--- src/rtl/z2_cycle_ctrl_pkg.sv ---
// rtl/z2_cycle_ctrl_pkg.sv - shared Zorro II cycle state encoding
package z2_cycle_ctrl_pkg;

    typedef enum logic [1:0] {
        Z2_IDLE  = 2'd0,
        Z2_START = 2'd1,
        Z2_DATA  = 2'd2,
        Z2_END   = 2'd3
    } z2_state_e;

endpackage

--- src/rtl/z2_cycle_ctrl_sync.sv ---
// rtl/z2_cycle_ctrl_sync.sv - flop-chain synchroniser for asynchronous 68k strobes, resets to 1
module z2_sync #(
    parameter int DEPTH = 2
) (
    input  logic clk,
    input  logic rst,
    input  logic d,
    output logic q
);

    logic [DEPTH-1:0] stage_q;
    logic [DEPTH-1:0] stage_d;

    always_comb begin
        stage_d = {stage_q[DEPTH-2:0], d};
    end

    // Strobes are active-low, so reset to the negated level.
    always_ff @(posedge clk) begin
        if (rst) begin
            stage_q <= '1;
        end else begin
            stage_q <= stage_d;
        end
    end

    assign q = stage_q[DEPTH-1];

endmodule

--- src/rtl/z2_cycle_ctrl.sv ---
// rtl/z2_cycle_ctrl.sv - Zorro II slave cycle controller: strobe sync, DTACK arbitration, timeout and abort
module z2_cycle_ctrl
    import z2_cycle_ctrl_pkg::*;
#(
    parameter int                     NUM_TARGETS    = 5,
    parameter int                     SYNC_STAGES    = 2,
    parameter logic [NUM_TARGETS-1:0] IMMED_MASK     = 5'b10010,
    parameter int                     TIMEOUT_CYCLES = 64,
    parameter int                     TIMEOUT_W      = $clog2(TIMEOUT_CYCLES + 1)
) (
    input  logic                   MEMCLK,
    input  logic                   RESET,
    input  logic                   AS_n,
    input  logic                   UDS_n,
    input  logic                   LDS_n,
    input  logic                   RW,
    input  logic [NUM_TARGETS-1:0] sel,
    input  logic [NUM_TARGETS-1:0] ready,
    output logic                   as_n_sync,
    output logic                   uds_n_sync,
    output logic                   lds_n_sync,
    output logic                   rw_sync,
    output logic [1:0]             z2_state,
    output logic [NUM_TARGETS-1:0] tgt_onehot,
    output logic                   dtack,
    output logic                   timeout
);

    localparam logic [TIMEOUT_W-1:0] CNT_LAST = TIMEOUT_W'(TIMEOUT_CYCLES - 1);

    // AS_n gets one extra stage so the data strobes are never seen ahead of it.
    z2_sync #(.DEPTH(SYNC_STAGES + 1)) u_sync_as  (.clk(MEMCLK), .rst(RESET), .d(AS_n),  .q(as_n_sync));
    z2_sync #(.DEPTH(SYNC_STAGES))     u_sync_uds (.clk(MEMCLK), .rst(RESET), .d(UDS_n), .q(uds_n_sync));
    z2_sync #(.DEPTH(SYNC_STAGES))     u_sync_lds (.clk(MEMCLK), .rst(RESET), .d(LDS_n), .q(lds_n_sync));
    z2_sync #(.DEPTH(SYNC_STAGES))     u_sync_rw  (.clk(MEMCLK), .rst(RESET), .d(RW),    .q(rw_sync));

    z2_state_e              state_q, state_d;
    logic [NUM_TARGETS-1:0] tgt_q, tgt_d;
    logic                   dtack_q, dtack_d;
    logic                   timeout_q, timeout_d;
    logic [TIMEOUT_W-1:0]   cnt_q, cnt_d;

    logic [NUM_TARGETS-1:0] sel_low;
    logic                   ack;

    // Lowest-index hit wins when decoders overlap.
    always_comb begin
        sel_low = '0;
        for (int i = NUM_TARGETS - 1; i >= 0; i--) begin
            if (sel[i]) begin
                sel_low    = '0;
                sel_low[i] = 1'b1;
            end
        end
    end

    assign ack = |(tgt_q & (ready | IMMED_MASK));

    always_comb begin
        state_d   = state_q;
        tgt_d     = tgt_q;
        dtack_d   = dtack_q;
        timeout_d = 1'b0;
        cnt_d     = cnt_q;
        case (state_q)
            Z2_IDLE: begin
                if (!as_n_sync && |sel) begin
                    tgt_d   = sel_low;
                    cnt_d   = '0;
                    state_d = Z2_START;
                end
            end
            Z2_START, Z2_DATA: begin
                // Abort beats ack, and ack beats timeout.
                if (as_n_sync) begin
                    tgt_d   = '0;
                    dtack_d = 1'b0;
                    state_d = Z2_IDLE;
                end else if (state_q == Z2_DATA && ack) begin
                    dtack_d = 1'b1;
                    state_d = Z2_END;
                end else if (cnt_q == CNT_LAST) begin
                    timeout_d = 1'b1;
                    state_d   = Z2_END;
                end else begin
                    cnt_d = cnt_q + 1'b1;
                    if (state_q == Z2_START && (!uds_n_sync || !lds_n_sync)) begin
                        state_d = Z2_DATA;
                    end
                end
            end
            Z2_END: begin
                if (as_n_sync) begin
                    dtack_d = 1'b0;
                    tgt_d   = '0;
                    state_d = Z2_IDLE;
                end
            end
            default: begin
                state_d = Z2_IDLE;
            end
        endcase
    end

    always_ff @(posedge MEMCLK) begin
        if (RESET) begin
            state_q   <= Z2_IDLE;
            tgt_q     <= '0;
            dtack_q   <= 1'b0;
            timeout_q <= 1'b0;
            cnt_q     <= '0;
        end else begin
            state_q   <= state_d;
            tgt_q     <= tgt_d;
            dtack_q   <= dtack_d;
            timeout_q <= timeout_d;
            cnt_q     <= cnt_d;
        end
    end

    assign z2_state   = state_q;
    assign tgt_onehot = tgt_q;
    assign dtack      = dtack_q;
    assign timeout    = timeout_q;

endmodule

--- config.mk ---
export PLATFORM = asap7
export DESIGN_NAME = z2_cycle_ctrl
export DESIGN_NICKNAME = d
export VERILOG_FILES = /design/src/rtl/z2_cycle_ctrl_pkg.sv /design/src/rtl/z2_cycle_ctrl_sync.sv /design/src/rtl/z2_cycle_ctrl.sv
export SDC_FILE = /design/constraint.sdc
export NUM_CORES = 1
export LEC_CHECK = 0
export ABC_AREA = 1
export BUFFER_PORTS_ARGS = -buffer_cell BUFx4_ASAP7_75t_R
export CAP_MARGIN = 20
export CORE_ASPECT_RATIO = 1.2
export CORE_MARGIN = 1
export CORE_UTILIZATION = 30
export CORNER = TC
export CTS_BUF_LIST = BUFx4_ASAP7_75t_R BUFx8_ASAP7_75t_R BUFx16f_ASAP7_75t_R
export CTS_CLUSTER_DIAMETER = 30
export CTS_CLUSTER_SIZE = 20
export DETAILED_ROUTE_END_ITERATION = 10
export GPL_TIMING_DRIVEN = 0
export SLEW_MARGIN = 25
export SYNTH_ARGS = -nofsm -noshare
export SYNTH_HDL_FRONTEND = slang
export SYNTH_SLANG_ARGS = --single-unit
--- constraint.sdc ---
# times in ps, capacitances in fF
create_clock -name MEMCLK -period 240 [get_ports MEMCLK]
set_clock_uncertainty 15 [all_clocks]
set_input_delay 48 -clock MEMCLK [delete_from_list [all_inputs] [get_ports MEMCLK]]
set_output_delay 48 -clock MEMCLK [all_outputs]
set_load 1 [all_outputs]
== After elaboration in Yosys (flattened, before gate mapping) ==
Cells that the tools add are included.

* Flip-flop bits (word level): 25
* Input port bits: 16
* Output and inout bits: 13
* Logic and storage cells: 68

* Add/subtract/negate cells: 1
* Eq/ne operators: 12
* Multiplexer cells: 25
* Bitwise gates (word level): 2
* Reduce and logical (&&, ||, !) cells: 19

{| class="wikitable"
|+ Operator list
! cell !! count
|-
| 5-bit two-way mux || 7
|-
| 7-bit two-way mux || 4
|-
| 7-bit case mux with 2 select lines || 1
|-
| 2-bit two-way mux || 6
|-
| 5-bit case mux with 2 select lines || 1
|-
| 5-bit OR reduction || 2
|-
| 2-bit != test, second input constant || 4
|-
| 7-bit by 1-bit adder with 7-bit output, second input constant || 1
|-
| 7-bit by 6-bit equality test with 1-bit output, second input constant || 1
|-
| 2-bit case mux with 3 select lines || 1
|-
| 3-bit AND reduction || 2
|-
| 5-bit bitwise AND || 1
|-
| 5-bit by 4-bit != test with 1-bit output, second input constant || 1
|-
| 5-bit AND reduction || 1
|-
| 2-bit equality test, second input constant || 2
|-
| 1-bit two-way mux || 4
|-
| 2-bit by 1-bit != test with 1-bit output, second input constant || 2
|-
| 2-bit nonzero test || 2
|-
| 4-bit OR reduction || 1
|-
| 1-bit logical AND || 3
|-
| 1-bit zero test || 3
|-
| 3-bit by 2-bit != test with 1-bit output, second input constant || 1
|-
| 3-bit OR reduction || 1
|-
| 2-bit by 1-bit equality test with 1-bit output, second input constant || 1
|-
| 6 further kinds || 6
|}

== Longest topological paths before layout ==
Gate-level depths: netlist of run 1.

* Word-level depth: 8
* Mapped depth: 8
* Mapped depth without buffers: 8

== Modules after synthesis ==
Synthesis of run 1 repeated with hierarchy kept, for this count alone.

* Cell total of the unflattened synthesis: 172
* Area total of the unflattened synthesis: 21.491 um^2

{| class="wikitable"
|+ Modules (own cells, without submodules)
! module !! instances !! cells an instance !! area each (um^2) !! sequential area each (um^2)
|-
| z2_cycle_ctrl || 1 || 142 || 16.942 || 4.666
|-
| z2_sync (u_sync_lds ...) || 3 || 7 || 1.021 || 0.583
|-
| z2_sync (u_sync_as) || 1 || 9 || 1.487 || 0.875
|}

== Worst setup path after synthesis of run 1 ==
No wires, ideal clock.

* Path type: flip-flop to flip-flop
* From: register state_q[1] (netlist: z2_state[1])
* To: register cnt_q[4]
* Data arrival time: 227.1 ps
* Required time: 203.4 ps
* Slack: -23.7 ps
* Stages on the path, launching flop included: 9
* Cells stage by stage: DFFHQNx1 > AND2x2 > INVx3 > NAND2x2 > INVx1 > NOR2x1 > NAND2x2 > OAI21x1 > AOI21x1

* Word-level cells in the longest chain between the ends: 4

{| class="wikitable"
|+ RTL lines
! element !! line !! source
|-
| start, declared || z2_cycle_ctrl.sv:37 || <nowiki>z2_state_e state_q, state_d;</nowiki>
|-
| start signal, assigned || z2_cycle_ctrl.sv:113 || <nowiki>state_q <= state_d;</nowiki>
|-
| 2-bit equality test / 2-bit by 1-bit equality test with 1-bit output (equally long branches) || z2_cycle_ctrl.sv:65, z2_cycle_ctrl.sv:79 ||
|-
| 2-bit OR reduction / 1-bit logical AND (equally long branches) || z2_cycle_ctrl.sv:65, z2_cycle_ctrl.sv:79 ||
|-
| 2-bit != test (no source line) / 2-bit nonzero test (equally long branches) || -- ||
|-
| 5-bit AND reduction (no source line) || -- ||
|-
| end signal, assigned || z2_cycle_ctrl.sv:117 || <nowiki>cnt_q <= cnt_d;</nowiki>
|-
| end, declared || z2_cycle_ctrl.sv:41 || <nowiki>logic [TIMEOUT_W-1:0] cnt_q, cnt_d;</nowiki>
|}

Parallel ways exist; a longest one is shown, timed or not.
A chain may end at the register's enable or synchronous reset.

== Final worst setup path of run 1 ==
* From: register state_q[0] (netlist: z2_state[0])
* To: register cnt_q[6]

The elaborated chain is that of the path after synthesis.

==> results of run 1 <==
[metal layers]
layer | track usage, % | part of all wire, %
M2 | 9.27 | 40
M3 | 9.60 | 50
M5 | 2.14 | 4.3
M6 | 0 | 0
M7 | 0 | 0
M4 | 1.38 | 5.6
[where the power goes]
group | leakage [nW] | internal [W] | switching, W
Clock | 0.870 | 0.0000509 | 0.0000412
Sequential | 5.67 | 0.000149 | 0.0000169
Combinational | 20.7 | 0.000156 | 0.000206
[sequential cells by signal (all words and copies together), names as in the netlist]
name	cells
cnt_q	7
dtack	1
u_sync_rw.stage_q	2
timeout	1
u_sync_as.stage_q	3
u_sync_lds.stage_q	2
u_sync_uds.stage_q	2
tgt_onehot	5
z2_state	2
[layout by cell type, fill, tap and decap left out]
| master | n |
|---|---|
| BUFx4 | 27 |
| DFFHQNx1 | 22 |
| INVx1 | 20 |
| NAND2x1 | 20 |
| NOR2x1 | 17 |
| AOI21x1 | 16 |
| BUFx3 | 16 |
| OAI21x1 | 13 |
| AO21x1 | 7 |
| AND3x1 | 7 |
| INVx2 | 6 |
| NAND2x2 | 6 |
| OA21x2 | 6 |
| NAND3x1 | 6 |
| NOR2x2 | 5 |
| AND2x2 | 4 |
| OR2x2 | 4 |
| INVx4 | 3 |
| BUFx2 | 3 |
| AND2x4 | 3 |
| DFFHQNx2 | 3 |
| BUFx6f | 2 |
| BUFx4f | 2 |
| INVx3 | 1 |
| NAND3x2 | 1 |
| AOI22x1 | 1 |
| NOR3x2 | 1 |
| XNOR2x2 | 1 |
| OR5x1 | 1 |
| OR3x1 | 1 |
| AND4x1 | 1 |
| BUFx16f | 1 |
[worst max path at each step]
stage	from	slack, ps	to
3_3_place_gp	sel[0]	-28	tgt_onehot[2]
6_report	z2_state[0]	-12	cnt_q[6]
5_1_grt	z2_state[0]	-20	cnt_q[4]
2_1_floorplan	z2_state[1]	-5	cnt_q[4]
3_5_place_dp	sel[0]	-29	tgt_onehot[2]
4_1_cts	z2_state[1]	-16	z2_state[0]
[through the flow]
step	total power (W)	util, %	setup WS (ps)	instance area (um^2)	std cells
final	0.000620	41.5	-12.2	29.5	295
after global routing	0.000643	41.5	-19.6	29.5	295
after CTS	0.000599	40.4	-16.3	28.6	288
after detailed placement	0.000478	38.0	-28.6	26.9	273
after global placement	0.000477	38.0	-28.0	26.9	273
after floorplan	0.000425	-	-4.80	22.3	179
[cell families after synthesis]
| logic type | after synthesis |
|---|---|
| buffers and inverters | 33 |
| xor gates and xnor gates | 1 |
| and+or+nand+nor | 77 |
| AOI/OAI and AO/OA | 43 |
| DFF | 25 |
[cell type report]
type / instances / area, um^2
fillers: 363 / 41.4
repair buffers: 44 / 4.30
clock buffers: 4 / 0.627
inverters: 30 / 1.56
plain buffers: 3 / 0.292
flip-flops and latches: 25 / 7.33
well taps: 68 / 1.98
multi-input cells: 121 / 13.4
[critical path, stage by stage, from the launching register on]
cell and delay (ps):
DFFHQNx2 80, NAND2x2 29, AND2x4 31, NOR3x2 18, NOR2x2 29, AND3x1 35
NOR2x1 11
[repair_timing]
| item | CTS | global route |
|---|---|---|
| gates resized for setup | 3 | 5 |
| endpoints found under the hold margin | 0 | 0 |
| pin swaps | 9 | 10 |
| hold buffers | 0 | 0 |
| setup endpoints to repair | 12 | 15 |
| gates cloned | 1 | 0 |
| setup buffers | 10 | 7 |
==> impl_metrics.yaml, run 1 <==
timing:
  fin_crit_ps: 252
  worst_pin_slew_ps: 63.2
  timing.final.ws_setup_ps: -12.2
  timing.fmax_mhz: 3970
  tns_ps: -87.9
  rsz0062_at_grt: "true"
  hold_violations: 0
  worst_hold_slack_ps: 3.89
  setup_viol: 10
  slew_violations: 0
  fin_crit_sh_pct: 105
  relSlewSlack_pct: 80.3
floorplanning:
  fp.dieW_um: 9.77
  num_rows: 34
  ios: 29
  start_util_pct: 30.7
  die_area_um2: 111
  fp.coreArea_um2: 70.9
  fp.dieH_um: 11.3
synth:
  async_reset_ff_share_pct: 0
  synth_comb_area_leader: "simple AND/OR/NAND/NOR gates"
  syn-num-nets: 195
  avgSynthCellArea_um2: 0.122
  yosysMostFrequentCell: "DFFHQNx1"
  synth-compound-area-share_pct: 21.8
  synth_fa_ha_area_share_pct: 0
  ys_types: 26
  synth_top_cell_area_share_pct: 33.5
  synth-seq-area-share_pct: 33.5
  synth_flop_cell: "DFFHQNx1"
  netlist_instances: 179
  yosysWarnings: 1
  yosys.area.top_type: "DFFHQNx1"
  yosys.area_share.simple_pct: 36.1
  syn-cell-area_um2: 21.8
  ys_ff_latch: 25
  synthTopCellsByArea: "DFFHQNx1, NAND2x1, AOI21x1"
  synth_xor_area_share_pct: 0.737
  synth.top_cells.by_count: "DFFHQNx1, INVx1, NAND2x1"
clock_tree:
  cts-root-buf: "BUFx4"
  clk_latency_ps: 55
  clk_pin_slew_ps: 29
  clockBufferDepth: 2
  cts_max_level: 1
  clock-sinks: 25
  cts_tree: "done"
  cts-buffers-inserted: 3
final_layout:
  nNetsFinal: 244
  areaGrowthSynthToFinish_pct: 35.4
  n_antenna_cell: 0
  drive_gt1_share_pct: 41.9
hold_path:
  whs_endpoint: "u_sync_rw.stage_q[0]"
  hp-class: "in -> reg"
  holdPathStages: 2
  min_from: "RW"
global_routing:
  overflow: 0
  grt_pass1_wl_um: 652
  grt_pass1_vias: 1509
  grt_max_degree: 16
  grt.total_usage_pct: 4.59
placed_design:
  io_buffers: 26
  dp_hpwl_um: 300
  routabilityCongestion: 0.496
run_status:
  status: "finished, violations left"
  violations: "setup timing"
setup_path:
  cp.arrival_ps: 291
  r2r_start: "z2_state[0]"
  r2r_slack_ps: -12
  start_kind: "flop"
  r2r_cells: 6
  critical_path.endpoint_type: "flop"
  reg2reg_to: "cnt_q[6]"
  path_class: "reg -> reg"
  path_max_fanout: 7
  required_ps: 278
detailed_routing:
  viasPerCell: 5.11
  drc_errors: 0
  m3WireLength_um: 196
  wl_per_cell_um: 1.33
  first_iter_violations: 9
  via_count: 1506
  routed_wl_um: 392
  wl_m2_um: 155
  route.m4.wl_um: 22
  ant_nets: 0
  first_pass_iters: 3
pwr:
  power_density_nw_per_um2: 21000
  leakage_nw: 27.3
  vdd_ir_drop_max_mv: 4.74
run:
  maxCapViolCount: 0
Note: power is estimated with default switching activity, not from simulation.
==> inputs of run 2 (changes only) <==
--- a/config.mk
+++ b/config.mk
@@ -10,13 +10,14 @@
 export CAP_MARGIN = 20
 export CORE_ASPECT_RATIO = 1.2
 export CORE_MARGIN = 1
-export CORE_UTILIZATION = 30
+export CORE_UTILIZATION = 51
 export CORNER = TC
 export CTS_BUF_LIST = BUFx4_ASAP7_75t_R BUFx8_ASAP7_75t_R BUFx16f_ASAP7_75t_R
 export CTS_CLUSTER_DIAMETER = 30
 export CTS_CLUSTER_SIZE = 20
 export DETAILED_ROUTE_END_ITERATION = 10
 export GPL_TIMING_DRIVEN = 0
+export PLACE_DENSITY = 0.78
 export SLEW_MARGIN = 25
 export SYNTH_ARGS = -nofsm -noshare
 export SYNTH_HDL_FRONTEND = slang
==> run 2 against run 1 <==
Against the previous run: the flow still finishes with violations (setup timing); global-route usage increased by 2.4 points; cell count decreased by 7.1%; critical path depth increased by 2; non-clock buffer count decreased by 5; largest power group unchanged.
==> impl_metrics.yaml, run 2 (synthesis results as in run 1) <==
timing:
  worst_pin_slew_ps: 60.8
  rsz0062_at_grt: "true"
  relSlewSlack_pct: 81.0
  tns_ps: -103
  timing.fmax_mhz: 3920
  fin_crit_ps: 255
  slew_violations: 0
  fin_crit_sh_pct: 106
  setup_viol: 10
  hold_violations: 0
  timing.final.ws_setup_ps: -15.0
pwr:
  power_density_nw_per_um2: 20700
  vdd_ir_drop_max_mv: 11.9
  leakage_nw: 25.8
  total_power_w: 0.000585
setup_path:
  path_max_fanout: 5
  critical_path.endpoint_type: "flop"
  reg2reg_to: "z2_state[0]"
  r2r_start: "z2_state[0]"
  cp.arrival_ps: 286
  r2r_cells: 8
  slowest_stage: "DFFHQNx2"
  start_kind: "flop"
  path_class: "reg -> reg"
  critPathMaxStageDelay_ps: 78
  r2r_slack_ps: -15
  required_ps: 271
  crit_chain: "INVx3 > NAND2x1 > AND2x4 > NOR2x1 > NAND2x1 > OAI21x1 > AND2x2 > NOR2x1"
detailed_routing:
  wl_m2_um: 134
  wl_per_cell_um: 1.41
  ant_nets: 0
  first_iter_violations: 14
  viasPerCell: 5.61
  via_count: 1536
  routed_wl_um: 387
  m3WireLength_um: 217
  drc_errors: 0
  first_pass_iters: 2
  route.m4.wl_um: 19
placed_design:
  dp_hpwl_um: 316
  io_buffers: 26
  place_inst: 257
  routabilityCongestion: 0.483
  place_ws_ps: -28.5
run:
  maxCapViolCount: 0
final_layout:
  stdcell_count: 274
  largest_reg_flops: 7
  nNetsFinal: 239
  ff_latch_area_um2: 7.33
  n_antenna_cell: 0
  final_common_cell: "BUFx4"
  areaGrowthSynthToFinish_pct: 29.8
  drive_gt1_share_pct: 39.6
  finish.utilization_pct: 68.3
  top_register: "cnt_q"
  fillers: 222
  final_cell_mix: "BUFx4, DFFHQNx1, INVx1"
  multi_input_area_um2: 13.3
global_routing:
  overflow: 0
  grt_pass1_wl_um: 654
  grt.total_usage_pct: 7.02
  grt_pass1_vias: 1571
  grt_max_degree: 17
hold_path:
  min_from: "LDS_n"
  holdPathStages: 2
  hp-class: "in -> reg"
  whs_endpoint: "u_sync_lds.stage_q[0]"
floorplanning:
  start_util_pct: 52.6
  ios: 29
  num_rows: 26
  die_area_um2: 72.9
  fp.dieH_um: 9.15
  fp.coreArea_um2: 41.3
  fp.dieW_um: 7.96
clock_tree:
  clk_pin_slew_ps: 30
  clockBufferDepth: 2
  clock-sinks: 25
  clk_latency_ps: 56
  ctsHoldBuffers: 0
  cts-root-buf: "BUFx4"
  cts_tree: "done"
  cts_max_level: 1
  cts-buffers-inserted: 3
run_status:
  status: "finished, violations left"
  violations: "setup timing"
## run 2: worst max-delay path by stage
stage,from,endpoint,slack [ps]
after detailed placement,sel[0],tgt_onehot[2],-29
after CTS,z2_state[0],cnt_q[0],-13
after global routing,z2_state[0],cnt_q[1],-20
final,z2_state[0],z2_state[0],-15
after global placement,sel[0],tgt_onehot[2],-26
after floorplan,z2_state[1],cnt_q[4],-5
## run 2: repair_timing
item	4_1_cts	5_1_grt
endpoints found under the setup margin	14	15
pin swaps	4	13
gates cloned	0	0
resized for setup	2	4
setup buffers	8	5
## run 2: per-layer routing
layer,GRT usage [%],part of all wire [%],vias to the layer above
M1,-,-,652
M2,13.3,35,820
M3,15.7,56,48
M4,2.03,4.9,16
M5,2.55,3.9,0
M6,0,0,0
M7,0,0,-
## run 2: where the power goes
group	total (W)	leakage [nW]	switching [W]	internal, W
Clock	0.0000687	0.512	0.0000427	0.0000259
Combinational	0.000349	19.6	0.000203	0.000146
Sequential	0.000167	5.67	0.0000176	0.000149
Total	0.000585	25.8	0.000264	0.000321
## run 2: critical path, delay by kind of cell, from the launching register on
family / cells / cell delay, ps
simple gates: 6 / 117
flops: 1 / 78
compound gates: 1 / 17
buf+inv: 1 / 16
## run 2: stage by stage
stage / cell area [um^2] / hold slack (ps)
finish: 28.2 / 2.16
global route: 28.2 / 1.03
CTS: 27.6 / 2.98
detailed placement: 26.4 / 31.4
global placement: 26.4 / 30.8
floorplan: 22.3 / 30.7
## run 2: cell type report
class                   instances  share of cell area (%)
inverters                      30                    5.48
well taps                      52                    5.37
plain buffers                   3                    1.03
clock buffers                   3                    1.08
clock inverters                 1                   0.413
multi-input cells             121                    47.1
flip-flops and latches         25                    26.0
repair buffers                 39                    13.5
==> inputs of run 3 (changes only) <==
--- a/config.mk
+++ b/config.mk
@@ -18,6 +18,7 @@
 export DETAILED_ROUTE_END_ITERATION = 10
 export GPL_TIMING_DRIVEN = 0
 export PLACE_DENSITY = 0.78
+export SKIP_CTS_REPAIR_TIMING = 1
 export SLEW_MARGIN = 25
 export SYNTH_ARGS = -nofsm -noshare
 export SYNTH_HDL_FRONTEND = slang
==> constraint.sdc (replaced) <==
# times in ps, capacitances in fF
create_clock -name MEMCLK -period 240 [get_ports MEMCLK]
set_clock_uncertainty 15 [all_clocks]
set_input_delay 12 -clock MEMCLK [delete_from_list [all_inputs] [get_ports MEMCLK]]
set_output_delay 12 -clock MEMCLK [all_outputs]
set_load 1 [all_outputs]
==> run 3 against run 2 <==
Against the previous run: die area is the same; routed wire length rose by 5.9%; total power is 6.8% higher; first-iteration DRC count down 57%; critical endpoint is now cnt_q[6]; sequential share of layout area shrank 2.0 points; largest cell class unchanged; sequential cell count is the same; sequential power about the same; the run ends with hold timing, setup timing unresolved.
==> impl_metrics.yaml, run 3 (synthesis results as in run 1) <==
detailed_routing:
  m3WireLength_um: 226
  route.m4.wl_um: 24
  routed_wl_um: 410
  viasPerCell: 5.44
  via_count: 1643
  ant_nets: 0
  wl_per_cell_um: 1.36
  first_iter_violations: 6
  wl_m2_um: 142
  first_pass_iters: 3
  drc_errors: 0
hold_path:
  whs_endpoint: "tgt_onehot[3]"
  hp-class: "in -> reg"
  holdPathStages: 5
  min_from: "sel[3]"
timing:
  slew_violations: 0
  timing.final.ws_setup_ps: -14.1
  rsz0062_at_grt: "true"
  tns_ps: -122
  fin_crit_ps: 254
  worst_hold_slack_ps: -1.71
  fin_crit_sh_pct: 106
  relSlewSlack_pct: 81.0
  worst_pin_slew_ps: 60.8
  setup_viol: 11
  timing.fmax_mhz: 3940
  hold_violations: 1
setup_path:
  r2r_cells: 7
  r2r_start: "z2_state[0]"
  r2r_slack_ps: -14
  critical_path.endpoint_type: "flop"
  cp.arrival_ps: 293
  reg2reg_to: "cnt_q[6]"
  path_class: "reg -> reg"
  path_max_fanout: 7
  crit_chain: "INVx3 > NAND2x1 > AND2x4 > NOR3x2 > NOR2x2 > AND3x1 > NOR2x1"
  required_ps: 279
  critPathTopFamily: "simple AND/OR/NAND/NOR gates"
  critPathBufInv: 1
  critPathMaxStageDelay_ps: 78
  start_kind: "flop"
  slowest_stage: "DFFHQNx2"
clock_tree:
  clock-sinks: 25
  clk_latency_ps: 56
  cts_tree: "done"
  clk_pin_slew_ps: 30
  clockBufferDepth: 2
  cts_max_level: 1
  cts-buffers-inserted: 3
  cts-root-buf: "BUFx4"
global_routing:
  grt_max_degree: 17
  grt_pass1_wl_um: 627
  grt_pass1_vias: 1510
  overflow: 0
  grt.total_usage_pct: 6.73
placed_design:
  dp_hpwl_um: 316
  routabilityCongestion: 0.483
  io_buffers: 26
final_layout:
  final_common_cell: "BUFx4"
  n_antenna_cell: 0
  final_cell_mix: "BUFx4, BUFx2, DFFHQNx1"
  areaGrowthSynthToFinish_pct: 40.6
  largest_reg_flops: 7
  fillers: 205
  top_register: "cnt_q"
  nNetsFinal: 267
  drive_gt1_share_pct: 47.2
floorplanning:
  fp.dieW_um: 7.96
  die_area_um2: 72.9
  ios: 29
  start_util_pct: 52.6
  fp.dieH_um: 9.15
  fp.coreArea_um2: 41.3
  num_rows: 26
run_status:
  violations: "hold timing, setup timing"
  status: "finished, violations left"
pwr:
  vdd_ir_drop_max_mv: 13.1
  leakage_nw: 28.6
  seqPwrFrac_pct: 26.8
  total_power_w: 0.000624
  pwr-share-comb_pct: 62.1
  internal_power_w: 0.000351
  clkPwrFrac_pct: 11.1
  power_density_nw_per_um2: 20400
  switching_share_pct: 43.7
  switching_power_w: 0.000273
run:
  maxCapViolCount: 0
## run 3: cell count changes in the layout (fill, tap and decap cells not counted), sizes merged
cell  previous run  this run
BUF             45        73
## run 3: cell type report
cell class	instances	area, um^2	share of cell area (%)
buffer	3	0.292	0.953
clock buffer	3	0.306	1.00
clock inverter	1	0.117	0.381
inverter	30	1.56	5.10
multi-input combinational	121	13.4	43.9
sequential	25	7.33	24.0
tap	52	1.52	4.96
timing repair buffer	67	6.05	19.8
## run 3: through the flow
step                cell area, um^2  hold WS (ps)  setup slack, ps  util [%]  std cells
floorplan                      22.3          2.75            -4.80         -        179
global placement               26.4          30.8            -16.5      64.0        257
detailed placement             26.4          31.2            -19.6      64.0        257
CTS                            26.9         -33.0            -21.2      65.0        261
global route                   30.6         0.548            -20.6      74.0        302
finish                         30.6         -1.71            -14.1      74.0        302
## run 3: power by group through the flow
stage / clock [W] / sequential, W / combinational [W]
finish: 0.0000692 / 0.000167 / 0.000388
global route: 0.0000728 / 0.000169 / 0.000403
detailed placement: 0 / 0.000174 / 0.000303
CTS: 0.0000694 / 0.000169 / 0.000304
global placement: 0 / 0.000174 / 0.000298
floorplan: 0 / 0.000172 / 0.000252
## run 3: worst min-delay path: stages
cell	delay, ps
BUFx4	22
INVx1	8
OR5x1	19
BUFx2	17
AOI21x1	8
## run 3: how the worst max path moves through the flow
stage                 from           to  slack, ps  cells after the start
2_1_floorplan  z2_state[1]     cnt_q[4]         -5                      8
3_3_place_gp   z2_state[0]     cnt_q[4]        -17                      8
3_5_place_dp   z2_state[0]     cnt_q[4]        -20                      8
4_1_cts        z2_state[0]  z2_state[0]        -21                      8
5_1_grt        z2_state[0]     cnt_q[1]        -21                      8
6_report       z2_state[0]     cnt_q[6]        -14                      7
## run 3: routing by layer
| layer | share of wire (%) | vias to the layer above | global-route usage [%] |
|---|---|---|---|
| M1 | - | 708 | - |
| M2 | 35 | 858 | 12.8 |
| M3 | 55 | 59 | 14.9 |
| M4 | 5.9 | 18 | 2.03 |
| M5 | 3.9 | 0 | 2.49 |
| M6 | 0 | 0 | 0 |
| M7 | 0 | - | 0 |
